<file path="src/rtl/nibble_serial_adder_if.sv">
// Operand/result bundle for nibble_serial_adder: operand valid/ready in, result valid/ready out.
// The slave modport is the adder; the master modport is the producer/consumer side.
interface nibble_serial_adder_if #(
  parameter int NIBBLES = 4
);
  logic                   in_valid;
  logic                   in_ready;
  logic [4*NIBBLES-1:0]   a;
  logic [4*NIBBLES-1:0]   b;
  logic                   c_in;
  logic                   op_sub;
  logic                   out_valid;
  logic                   out_ready;
  logic [4*NIBBLES-1:0]   sum;
  logic                   cout;

  modport master (
    output in_valid, a, b, c_in, op_sub, out_ready,
    input  in_ready, out_valid, sum, cout
  );

  modport slave (
    input  in_valid, a, b, c_in, op_sub, out_ready,
    output in_ready, out_valid, sum, cout
  );
endinterface

</file>
<file path="src/rtl/nibble_serial_adder.sv">
// Serial wide adder, one nibble per clock through a single 4-bit ripple adder; ADD_SUB_EN adds a - b.
// Latency: out_valid rises NIBBLES cycles after the operand accept edge.
// Backpressure: in_ready only in IDLE; the result is held in DONE until out_ready.
module bit_adder (
  input  logic [3:0] a,
  input  logic [3:0] b,
  input  logic       c_in,
  output logic [3:0] s,
  output logic       cout
);
  logic [4:0] c;

  always_comb begin
    c    = '0;
    s    = '0;
    c[0] = c_in;
    for (int i = 0; i < 4; i++) begin
      s[i]   = a[i] ^ b[i] ^ c[i];
      c[i+1] = (a[i] & b[i]) | (c[i] & (a[i] ^ b[i]));
    end
    cout = c[4];
  end
endmodule

module nibble_serial_adder #(
  parameter int NIBBLES = 4
) (
  input  logic                     clk,
  input  logic                     rst_n,
  nibble_serial_adder_if.slave     bus
);
  localparam int W  = 4 * NIBBLES;
  localparam int CW = $clog2(NIBBLES + 1);

  typedef enum logic [1:0] {
    IDLE = 2'd0,
    RUN  = 2'd1,
    DONE = 2'd2
  } state_t;

  state_t          state;
  logic [W-1:0]    a_sh;
  logic [W-1:0]    b_sh;
  logic [W-1:0]    sum_sh;
  logic            carry;
  logic [CW-1:0]   cnt;
  logic [W-1:0]    sum_q;
  logic            cout_q;
  logic            sub_q;

  logic [3:0]      b_nib;
  logic [3:0]      s_nib;
  logic            c_nib;
  logic [W-1:0]    sum_next;
  logic            init_carry;
  logic            init_sub;

`ifdef ADD_SUB_EN
  assign init_sub   = bus.op_sub;
  assign init_carry = bus.op_sub | bus.c_in;
`else
  assign init_sub   = 1'b0;
  assign init_carry = bus.c_in;
`endif

  // Subtraction is a + ~b + 1; the +1 comes from the forced initial carry.
  assign b_nib = sub_q ? ~b_sh[3:0] : b_sh[3:0];

  bit_adder u_bit_adder (
    .a    (a_sh[3:0]),
    .b    (b_nib),
    .c_in (carry),
    .s    (s_nib),
    .cout (c_nib)
  );

  always_comb begin
    sum_next          = sum_sh >> 4;
    sum_next[W-1-:4]  = s_nib;
  end

  always_ff @(posedge clk or negedge rst_n) begin
    if (!rst_n) begin
      state  <= IDLE;
      a_sh   <= '0;
      b_sh   <= '0;
      sum_sh <= '0;
      carry  <= 1'b0;
      cnt    <= '0;
      sum_q  <= '0;
      cout_q <= 1'b0;
      sub_q  <= 1'b0;
    end else begin
      case (state)
        IDLE: begin
          if (bus.in_valid) begin
            a_sh  <= bus.a;
            b_sh  <= bus.b;
            carry <= init_carry;
            sub_q <= init_sub;
            cnt   <= '0;
            state <= RUN;
          end
        end
        RUN: begin
          sum_sh <= sum_next;
          carry  <= c_nib;
          a_sh   <= a_sh >> 4;
          b_sh   <= b_sh >> 4;
          cnt    <= cnt + 1'b1;
          if (cnt == CW'(NIBBLES - 1)) begin
            sum_q  <= sum_next;
            cout_q <= c_nib;
            state  <= DONE;
          end
        end
        DONE: begin
          if (bus.out_ready) begin
            state <= IDLE;
          end
        end
        default: state <= IDLE;
      endcase
    end
  end

  assign bus.in_ready  = (state == IDLE);
  assign bus.out_valid = (state == DONE);
  assign bus.sum       = sum_q;
  assign bus.cout      = cout_q;
endmodule

</file>
<file path="src/flat_wrapper.sv">
// flat-port wrapper written by rule: the top's interface ports become plain ports
module nibble_serial_adder_flat 
#(
  parameter int NIBBLES = 4
)
  (clk, rst_n, bus_in_valid, bus_a, bus_b, bus_c_in, bus_op_sub, bus_out_ready, bus_in_ready, bus_out_valid, bus_sum, bus_cout);
  nibble_serial_adder_if #(.NIBBLES(NIBBLES)) bus_i ();
  input  logic clk;
  input  logic rst_n;
  input wire logic [$bits(bus_i.in_valid)-1:0] bus_in_valid;
  input wire logic [$bits(bus_i.a)-1:0] bus_a;
  input wire logic [$bits(bus_i.b)-1:0] bus_b;
  input wire logic [$bits(bus_i.c_in)-1:0] bus_c_in;
  input wire logic [$bits(bus_i.op_sub)-1:0] bus_op_sub;
  input wire logic [$bits(bus_i.out_ready)-1:0] bus_out_ready;
  output wire logic [$bits(bus_i.in_ready)-1:0] bus_in_ready;
  output wire logic [$bits(bus_i.out_valid)-1:0] bus_out_valid;
  output wire logic [$bits(bus_i.sum)-1:0] bus_sum;
  output wire logic [$bits(bus_i.cout)-1:0] bus_cout;
  assign bus_i.in_valid = bus_in_valid;
  assign bus_i.a = bus_a;
  assign bus_i.b = bus_b;
  assign bus_i.c_in = bus_c_in;
  assign bus_i.op_sub = bus_op_sub;
  assign bus_i.out_ready = bus_out_ready;
  assign bus_in_ready = bus_i.in_ready;
  assign bus_out_valid = bus_i.out_valid;
  assign bus_sum = bus_i.sum;
  assign bus_cout = bus_i.cout;
  nibble_serial_adder #(.NIBBLES(NIBBLES)) u_core (.clk(clk), .rst_n(rst_n), .bus(bus_i));
endmodule
</file>
<file path="config.mk">
export PLATFORM = asap7
export DESIGN_NAME = nibble_serial_adder_flat
export DESIGN_NICKNAME = d
export VERILOG_FILES = /design/src/rtl/nibble_serial_adder_if.sv /design/src/rtl/nibble_serial_adder.sv /design/src/flat_wrapper.sv
export SDC_FILE = /design/constraint.sdc
export NUM_CORES = 1
export LEC_CHECK = 0
export ABC_AREA = 1
export BUFFER_PORTS_ARGS = -buffer_cell BUFx4_ASAP7_75t_R
export CORE_UTILIZATION = 44
export CORNER = BC
export CTS_BUF_LIST = BUFx8_ASAP7_75t_R
export CTS_CLUSTER_DIAMETER = 20
export CTS_CLUSTER_SIZE = 24
export DETAILED_ROUTE_END_ITERATION = 8
export PLACE_DENSITY = 0.65
export SYNTH_ARGS = -nofsm -noshare
export SYNTH_HDL_FRONTEND = slang
export SYNTH_SLANG_ARGS = --single-unit
</file>
<file path="constraint.sdc">
# times in ps, capacitances in fF
create_clock -name clk -period 280 [get_ports clk]
set_input_delay 56 -clock clk [delete_from_list [all_inputs] [get_ports clk]]
set_output_delay 56 -clock clk [all_outputs]
set_load 2 [all_outputs]
</file>
==> out/metrics.cfg, run 1 <==
[logic_synthesis]
yosysUniqueCellTypes = 26
async_reset_ff_share_pct = 100.0
yosysWarningCount = 1
yosysTopAreaCell = DFFASRHQNx1
synthTopCellsByCount = INVx1, DFFASRHQNx1, NOR2x1
yosysMostFrequentCell = INVx1
ys_ff_latch = 67
syn-cell-area_um2 = 56.40
netlist.area_leader.share_pct = 45.04
yosysSeqAreaShare_pct = 45.04
ys_top_cells_by_area = DFFASRHQNx1, OAI21x1, AOI21x1
synth_cells = 407
synthFlopType = DFFASRHQNx1
avgSynthCellArea_um2 = 0.1386

[flow_run]
cap_violations = 0

[status]
outcome = completed

[sta]
hold_slack_ps = 30.90
fin_setup_tns_ps = 0
slew-limit-headroom_pct = 53.65
slew_violations = 0
tightest_slew_ps = 148.3
fin_skew_ps = 2.561
setup_viol_count_final = 0
fmax_mhz = 4085
fin_crit_sh_pct = 87.43
fin_crit_ps = 244.8
final_hold_viol_count = 0
rsz0062_at_grt = no

[pwr]
ir_drop_uv = 13980
power_density_nw_per_um2 = 35330
power_leakage_nw = 28.07

[route]
m3_length_um = 418
wl_um = 896
wl_m4_um = 82
drc = 0
drt_iter0_markers = 103
wire_per_inst_um = 1.476
wl_m2_um = 368
antenna_left = 0
num_vias = 3430
routed.top_layer = M5
viasPerCell = 5.651
dr.pass1.iters = 2

[layout]
fin_area_um2 = 67.55
fin_nets = 563
drive_gt1_share_pct = 16.38
area_growth_pct = 19.78
n_antenna_cell = 0

[floorplanning]
fp.dieH_um = 13.32
core_um2 = 124.9
initial_core_util_pct = 45.14
fp.dieArea_um2 = 177.4
rows = 41
chipWidth_um = 13.32
ioPinCount = 57

[setup_path]
cp_data_arrival_time_ps = 270
critPathLaunchType = register
crit_path_end_kind = register
worstPathRequired_ps = 305
crit_path_max_fanout = 2
critPathKind = register to register

[placed_design]
dp_hpwl_um = 631.2
gp_congestion = 0.5057
postPlaceCellArea_um2 = 65.57
port_buffers = 55

[clock_network]
hold_buffers = 0
cts.sinks = 67
numCtsBuffers = 9
cts_tree = built
h-tree-depth = 3
cts.clk_slew.worst_paths_ps = 12
cts.root.buffer_cell = BUFx8
cts_resized = 0
ctsLongestPathBuffers = 2
worstSkewPairLatency_ps = 40
postCtsSetupBuffers = 0

[global_routing]
grt_use_total_pct = 6.614
grt_max_degree = 68
grt_pass1_wl_mm = 1.540
grt_pass1_vias = 3388
overflow = 0

[hold_path]
hold_class = input pin to register

[per-stage QoR]
step           utilization (%)  cells  power, W  setup WS, ps
6_report                 54.07    607  0.002387         35.20
5_1_grt                  54.07    607  0.002485         25.01
4_1_cts                  54.07    607  0.002405         34.66
3_5_place_dp             52.48    592  0.002113         37.47
3_3_place_gp             52.48    592  0.002099         39.33
2_1_floorplan                -    473  0.001955         47.73
[final cells by class]
type | instances | area (µm²)
tie | 67 | 2.931
clock inverter | 6 | 0.4082
tap | 82 | 2.391
fill | 722 | 57.39
inverter | 110 | 4.884
multi-input combinational | 205 | 23.53
sequential | 67 | 25.40
clock buffer | 9 | 1.575
timing repair buffer | 61 | 6.430
[power breakdown]
group | internal [W] | switching (W) | total, W
Sequential | 0.000632 | 0.0000877 | 0.000720
Clock | 0.000154 | 0.000137 | 0.000291
Combinational | 0.000506 | 0.000871 | 0.00138
[final timing paths]
kind	cells past startpoint	slack (ps)	to	start
setup / recovery	11	35	u_core.bus.sum[15]$_DFFE_PN0P_	u_core.carry$_DFFE_PN0P_
hold / removal	3	31	u_core.a_sh[15]$_DFFE_PN0P_	bus_a[15]
setup reg to reg	11	35	u_core.bus.sum[15]$_DFFE_PN0P_	u_core.carry$_DFFE_PN0P_
hold reg to reg	1	39	u_core.b_sh[13]$_DFFE_PN0P_	u_core.b_sh[13]$_DFFE_PN0P_
max in group asynchronous	1	209	u_core.bus.sum[1]$_DFFE_PN0P_	rst_n
min in group asynchronous	1	32	u_core.bus.sum[13]$_DFFE_PN0P_	rst_n
[cells by family (layout without fill, tap and decap cells)]
logic type	Yosys count	in the layout	synth area share, %
and+or+nand+nor	81	81	15.54
buffers and inverters	134	186	13.16
adders and majority gates	4	4	1.448
other	1	67	0.07756
DFF	67	67	45.04
xor gates and xnor gates	2	2	0.5688
AOI/OAI and AO/OA	118	118	24.17
[critical path: stages (launching register included)]
cell and delay (ps):
DFFASRHQNx1 39, INVx1 14, FAx1 20, INVx1 13, FAx1 17, INVx1 13, FAx1 17, INVx1 13
FAx1 45, INVx1 15, NOR3x1 13, NOR2x1 10
[cells in the final DEF, fill, tap and decap left out, types with 2 or more instances in the layout]
cell / instances
AOI21x1: 43
BUFx8: 9
OAI21x1: 52
NOR3x1: 17
INVx3: 2
OAI22x1: 9
TIEHIx1: 67
BUFx6f: 5
INVx1: 109
NAND2x1: 2
NAND2x2: 3
AO21x1: 13
INVx2: 2
NOR2x1: 55
BUFx4: 55
FAx1: 4
INVx4: 3
DFFASRHQNx1: 67
[layer usage]
| metal | global-route usage (%) | vias up |
|---|---|---|
| M2 | 15.82 | 1872 |
| M3 | 12.17 | 145 |
| M4 | 2.573 | 27 |
| M1 | - | 1386 |
| M7 | 0 | - |
| M5 | 2.226 | 0 |
| M6 | 0 | 0 |
[registers in the layout, summed over array words and instances (netlist names)]
register / count
u_core.a_sh: 16
u_core.b_sh: 16
u_core.bus.sum: 16
u_core.sum_sh: 12
u_core.cnt: 3
u_core.state: 2
u_core.bus.cout: 1
u_core.carry: 1
(Power assumes the default switching activity.)
==> run 2: changes to the inputs <==
--- a/config.mk
+++ b/config.mk
@@ -6,14 +6,14 @@
 export NUM_CORES = 1
 export LEC_CHECK = 0
 export ABC_AREA = 1
-export BUFFER_PORTS_ARGS = -buffer_cell BUFx4_ASAP7_75t_R
-export CORE_UTILIZATION = 44
+export BUFFER_PORTS_ARGS = -buffer_cell BUFx2_ASAP7_75t_R
+export CORE_UTILIZATION = 51
 export CORNER = BC
 export CTS_BUF_LIST = BUFx8_ASAP7_75t_R
 export CTS_CLUSTER_DIAMETER = 20
 export CTS_CLUSTER_SIZE = 24
 export DETAILED_ROUTE_END_ITERATION = 8
-export PLACE_DENSITY = 0.65
+export PLACE_DENSITY = 0.73
 export SYNTH_ARGS = -nofsm -noshare
 export SYNTH_HDL_FRONTEND = slang
 export SYNTH_SLANG_ARGS = --single-unit
==> run 2 against run 1 <==
Net effect: register-to-register slack is essentially flat; critical endpoint unchanged; via count grew 2.1%; non-clock buffer count grew 5; worst hold slack lost 5.8 ps; largest cell class unchanged; highest routed layer unchanged.
==> out/metrics.cfg, run 2 (synthesis results as in run 1) <==
[status]
outcome = completed

[clock_network]
h-tree-depth = 3  ; unchanged
hold_buffers = 0  ; unchanged
ctsLongestPathBuffers = 2  ; unchanged
worstSkewPairLatency_ps = 40  ; about the same
numCtsBuffers = 9  ; unchanged
cts.root.buffer_cell = BUFx8
cts.sinks = 67  ; unchanged
cts_resized = 0  ; unchanged
cts_tree = built
cts.clk_slew.worst_paths_ps = 12  ; about the same
postCtsSetupBuffers = 0  ; unchanged

[route]
antenna_left = 0  ; unchanged
wire_per_inst_um = 1.460  ; -1.1%
drc = 0  ; unchanged
viasPerCell = 5.779  ; +2.3%
wl_um = 885  ; -1.2%
dr.pass1.iters = 3  ; +1
num_vias = 3502  ; +2.1%
drt_iter0_markers = 76  ; -26%

[setup_path]
crit_chain = INVx1 > FAx1 > INVx1 > FAx1 > INVx1 > FAx1 > INVx1 > FAx1 > INVx1 > NOR3x1 > NOR2x1
crit_path_end_kind = register
critical_path_buf_inv_count = 5  ; unchanged
crit_path_max_fanout = 2  ; unchanged
slowest_delay_ps = 45  ; about the same
critPathLaunchType = register
critPathKind = register to register
crit_family = adder cells
slowest_stage = FAx1
cp_common_cell = INVx1
worstPathRequired_ps = 306  ; +2 ps
cp_data_arrival_time_ps = 271  ; +2 ps

[pwr]
power_leakage_nw = 26.86  ; -4.3%
power_density_nw_per_um2 = 35820  ; +1.4%
ir_drop_uv = 13660  ; -2.3%

[global_routing]
grt_pass1_vias = 3417  ; +0.86%
overflow = 0  ; unchanged
grt_use_total_pct = 7.634  ; +1.0 points
grt_max_degree = 35  ; -49%
grt_pass1_wl_mm = 1.507  ; -2.1%

[layout]
final_cell_mix = INVx1, DFFASRHQNx1, TIEHIx1, NOR2x1, BUFx2
final_common_cell = INVx1
area_growth_pct = 17.84
n_antenna_cell = 0  ; unchanged
drive_gt1_share_pct = 17.36  ; +0.98 points
n_fill_cell = 582  ; -19%
final_core_util_pct = 61.83  ; +7.8 points
fin_nets = 568  ; +0.89%

[sta]
fin_skew_ps = 1.829  ; -0.7318 ps
fmax_mhz = 4083  ; about the same
fin_crit_sh_pct = 87.48  ; about the same
tightest_slew_ps = 116.0  ; -32.33 ps
slew_violations = 0  ; unchanged
slew-limit-headroom_pct = 63.75  ; +10 points
rsz0062_at_grt = no
fin_crit_ps = 244.9  ; +0.1448 ps
fin_setup_tns_ps = 0  ; unchanged
setup_viol_count_final = 0  ; unchanged
final_hold_viol_count = 0  ; unchanged

[floorplanning]
rows = 38  ; -7.3%
fp.dieH_um = 12.52  ; -6.1%
ioPinCount = 57  ; unchanged
initial_core_util_pct = 52.47  ; +7.3 points
core_um2 = 107.5  ; -14%
chipWidth_um = 12.52  ; -6.1%
fp.dieArea_um2 = 156.6  ; -12%

[hold_path]
hold_class = input pin to register

[placed_design]
dp_hpwl_um = 653.3  ; +3.5%
gp_congestion = 0.5357  ; +5.9%
port_buffers = 55  ; unchanged

[flow_run]
cap_violations = 0  ; unchanged

==> run 2: per-stage QoR <==
step | area, µm² | power, W | std cells | worst slack [ps] | hold slack [ps]
finish | 66.46 | 0.002381 | 606 | 35.06 | 25.14
detailed placement | 64.22 | 0.002076 | 591 | 37.06 | 39.15
global route | 66.46 | 0.002479 | 606 | 23.81 | 24.40
floorplan | 59.28 | 0.001955 | 473 | 47.73 | 37.82
global placement | 64.22 | 0.002061 | 591 | 39.44 | 38.91
CTS | 66.46 | 0.002398 | 606 | 35.12 | 24.13
==> run 2: power by group <==
part | switching [W] | internal [W]
sequential | 0.0000897 | 0.000632
combinational | 0.000872 | 0.000467
clock | 0.000137 | 0.000184
total | 0.00110 | 0.00128
==> run 2: final timing paths <==
check                                       startpoint                        endpoint  slack [ps]  cells past startpoint
setup / recovery              u_core.carry$_DFFE_PN0P_  u_core.bus.sum[15]$_DFFE_PN0P_          35                     11
max in group asynchronous                        rst_n   u_core.bus.sum[5]$_DFFE_PN0P_         180                      2
setup reg to reg              u_core.carry$_DFFE_PN0P_  u_core.bus.sum[15]$_DFFE_PN0P_          35                     11
min in group asynchronous                        rst_n     u_core.b_sh[10]$_DFFE_PN0P_          35                      1
hold reg to reg            u_core.a_sh[13]$_DFFE_PN0P_     u_core.a_sh[13]$_DFFE_PN0P_          40                      1
hold / removal                               bus_a[13]     u_core.a_sh[13]$_DFFE_PN0P_          25                      3
==> run 2: cell type report <==
cell class | instances | area [µm²] | share of cell area (%)
Multi-Input combinational cell | 205 | 23.53 | 35.41
Clock buffer | 11 | 1.925 | 2.896
Sequential cell | 67 | 25.40 | 38.22
Timing Repair Buffer | 66 | 5.263 | 7.920
Tap cell | 76 | 2.216 | 3.335
Tie cell | 67 | 2.931 | 4.410
Inverter | 110 | 4.884 | 7.350
Clock inverter | 4 | 0.3062 | 0.4607
==> run 2: worst reg2reg max path, stage delays in order, from the launching register on <==
cell and delay, ps:
DFFASRHQNx1 39, INVx1 14, FAx1 20, INVx1 13
FAx1 17, INVx1 13, FAx1 17, INVx1 13
FAx1 45, INVx1 16, NOR3x1 13, NOR2x1 10
==> run 2: metal layers <==
| layer | global-route usage [%] | wire [µm] | vias up |
|---|---|---|---|
| M4 | 2.786 | 90 | 35 |
| M1 | - | - | 1396 |
| M6 | 0 | 0 | 0 |
| M2 | 16.67 | 318 | 1898 |
| M7 | 0 | 0 | - |
| M5 | 3.366 | 39 | 0 |
| M3 | 14.94 | 436 | 173 |
==> run 3: changes to the inputs <==
==> constraint.sdc (replaced) <==
# times in ps, capacitances in fF
create_clock -name clk -period 300 [get_ports clk]
set_input_delay 60 -clock clk [delete_from_list [all_inputs] [get_ports clk]]
set_output_delay 60 -clock clk [all_outputs]
set_load 2 [all_outputs]
==> run 3 against run 2 <==
Net effect: design area fell by 0.33%; sequential share of layout area increased by 0.13 points; worst setup slack better by 20 ps; register-to-register slack improved by 20 ps; clock-buffer cell count stayed put; via count is 1.7% higher; worst hold slack gained 3.8 ps; sequential cell count stayed put; first-iteration DRC count is 16% lower; sequential power down 5.8%; die area unchanged; wire length increased by 0.45%; highest routed layer unchanged.
==> out/metrics.cfg, run 3 (synthesis results as in run 1) <==
[layout]
fin_cells = 605  ; -0.17%
drive_gt1_share_pct = 17.20  ; -0.16 points
final_common_cell = INVx1
final_cell_mix = INVx1, DFFASRHQNx1, TIEHIx1, NOR2x1, BUFx2
fin_nets = 566  ; -0.35%
n_antenna_cell = 0  ; unchanged
area_growth_pct = 17.45

[floorplanning]
rows = 38  ; unchanged
ioPinCount = 57  ; unchanged
fp.dieH_um = 12.52  ; unchanged
initial_core_util_pct = 52.47  ; unchanged
core_um2 = 107.5  ; unchanged
chipWidth_um = 12.52  ; unchanged
fp.dieArea_um2 = 156.6  ; unchanged

[hold_path]
hold_path.startpoint = bus_a[13]
hold_class = input pin to register

[placed_design]
placedCellCount = 589  ; -0.34%
pre_cts_slack_ps = 56.61  ; +19.55 ps
port_buffers = 55  ; unchanged
dp_hpwl_um = 653.1  ; about the same
gp_congestion = 0.5436  ; +1.5%

[clock_network]
cts_resized = 0  ; unchanged
cts_tree = built
ctsLongestPathBuffers = 2  ; unchanged
cts.root.buffer_cell = BUFx8
h-tree-depth = 3  ; unchanged
postCtsSetupBuffers = 0  ; unchanged
cts.sinks = 67  ; unchanged
worstSkewPairLatency_ps = 40  ; about the same
hold_buffers = 0  ; unchanged
numCtsBuffers = 9  ; unchanged
cts.clk_slew.worst_paths_ps = 12  ; about the same

[setup_path]
crit_path_max_fanout = 2  ; unchanged
critPathKind = register to register
reg2reg_from = u_core.carry$_DFFE_PN0P_
slowest_delay_ps = 46  ; about the same
critical_path_buf_inv_count = 5  ; unchanged
critPathLaunchType = register
crit_start = u_core.carry$_DFFE_PN0P_
cp_data_arrival_time_ps = 271  ; about the same
crit_path_end_kind = register
slowest_stage = FAx1
crit_chain = INVx1 > FAx1 > INVx1 > FAx1 > INVx1 > FAx1 > INVx1 > FAx1 > INVx1 > NOR3x1 > NOR2x1
crit_family = adder cells
worstPathRequired_ps = 326  ; +20 ps
cp_common_cell = INVx1

[flow_run]
cap_violations = 0  ; unchanged

[sta]
slew_violations = 0  ; unchanged
fin_skew_ps = 2.498  ; +0.6687 ps
fin_ws_ps = 55.47  ; +20.41 ps
fmax_mhz = 4089  ; +0.17%
fin_crit_ps = 244.5  ; -0.4121 ps
fin_crit_sh_pct = 81.51  ; -6.0 points
slew-limit-headroom_pct = 63.93  ; +0.17 points
rsz0062_at_grt = no
tightest_slew_ps = 115.4  ; -0.5540 ps
setup_viol_count_final = 0  ; unchanged
final_hold_viol_count = 0  ; unchanged
hold_slack_ps = 28.95  ; +3.808 ps
fin_setup_tns_ps = 0  ; unchanged

[route]
viasPerCell = 5.889  ; +1.9%
wl_um = 889  ; +0.45%
drc = 0  ; unchanged
dr.pass1.iters = 4  ; +1
wire_per_inst_um = 1.469  ; +0.62%
antenna_left = 0  ; unchanged
num_vias = 3563  ; +1.7%
drt_iter0_markers = 64  ; -16%

[pwr]
ir_drop_uv = 11510  ; -16%
power_density_nw_per_um2 = 33450  ; -6.6%
total_power_w = 0.002215  ; -6.9%
power_leakage_nw = 26.65  ; -0.78%

[global_routing]
overflow = 0  ; unchanged
grt_pass1_wl_mm = 1.570  ; +4.2%
grt_max_degree = 33  ; -5.7%
grt_use_total_pct = 7.850  ; +0.22 points
grt_pass1_vias = 3552  ; +4.0%

[status]
outcome = completed

run 3: changes by cell type in the layout (fill, tap and decap cells not counted):
cell / change
BUFx3: -1
BUFx6f: -1
INVx2: +3
INVx3: -2
INVx4: +1
INVx5: -1
run 3: layer usage:
layer	track usage [%]	wire length (µm)
M7	0	0
M2	17.11	329
M4	2.917	79
M3	15.76	445
M6	0	0
M5	2.908	34
run 3: worst paths after layout:
check / end / cells past startpoint / slack [ps]
min: u_core.a_sh[13]$_DFFE_PN0P_ / 3 / 29
min reg2reg: u_core.b_sh[14]$_DFFE_PN0P_ / 1 / 40
min in group asynchronous: u_core.b_sh[10]$_DFFE_PN0P_ / 1 / 34
max: u_core.bus.sum[15]$_DFFE_PN0P_ / 11 / 55
max in group asynchronous: u_core.bus.sum[0]$_DFFE_PN0P_ / 2 / 191
max reg2reg: u_core.bus.sum[15]$_DFFE_PN0P_ / 11 / 55
run 3: cell type report:
type	count	area, µm²
multi-input cells	205	23.53
clock inverters	5	0.3208
clock buffers	11	1.925
well taps	76	2.216
fillers	584	41.25
inverters	110	4.884
repair buffers	64	5.030
tie cells	67	2.931
flip-flops and latches	67	25.40
run 3: worst register-to-register path, delay by kind of cell, from the launching register on:
kind	cells	stage delay [ps]
DFF	1	39
and+or+nand+nor	2	23
buffers and inverters	5	69
adders and majority gates	4	101
run 3: through the flow:
stage / util [%] / cell area (µm²)
2_1_floorplan: - / 59.28
3_3_place_gp: 59.54 / 63.99
3_5_place_dp: 59.54 / 63.99
4_1_cts: 61.63 / 66.24
5_1_grt: 61.63 / 66.24
6_report: 61.63 / 66.24
run 3: power by group:
part           switching [W]  total, W  internal (W)
Clock               0.000126  0.000297      0.000171
Combinational       0.000807   0.00124      0.000432
Sequential         0.0000893  0.000679      0.000589
Total                0.00102   0.00222       0.00119
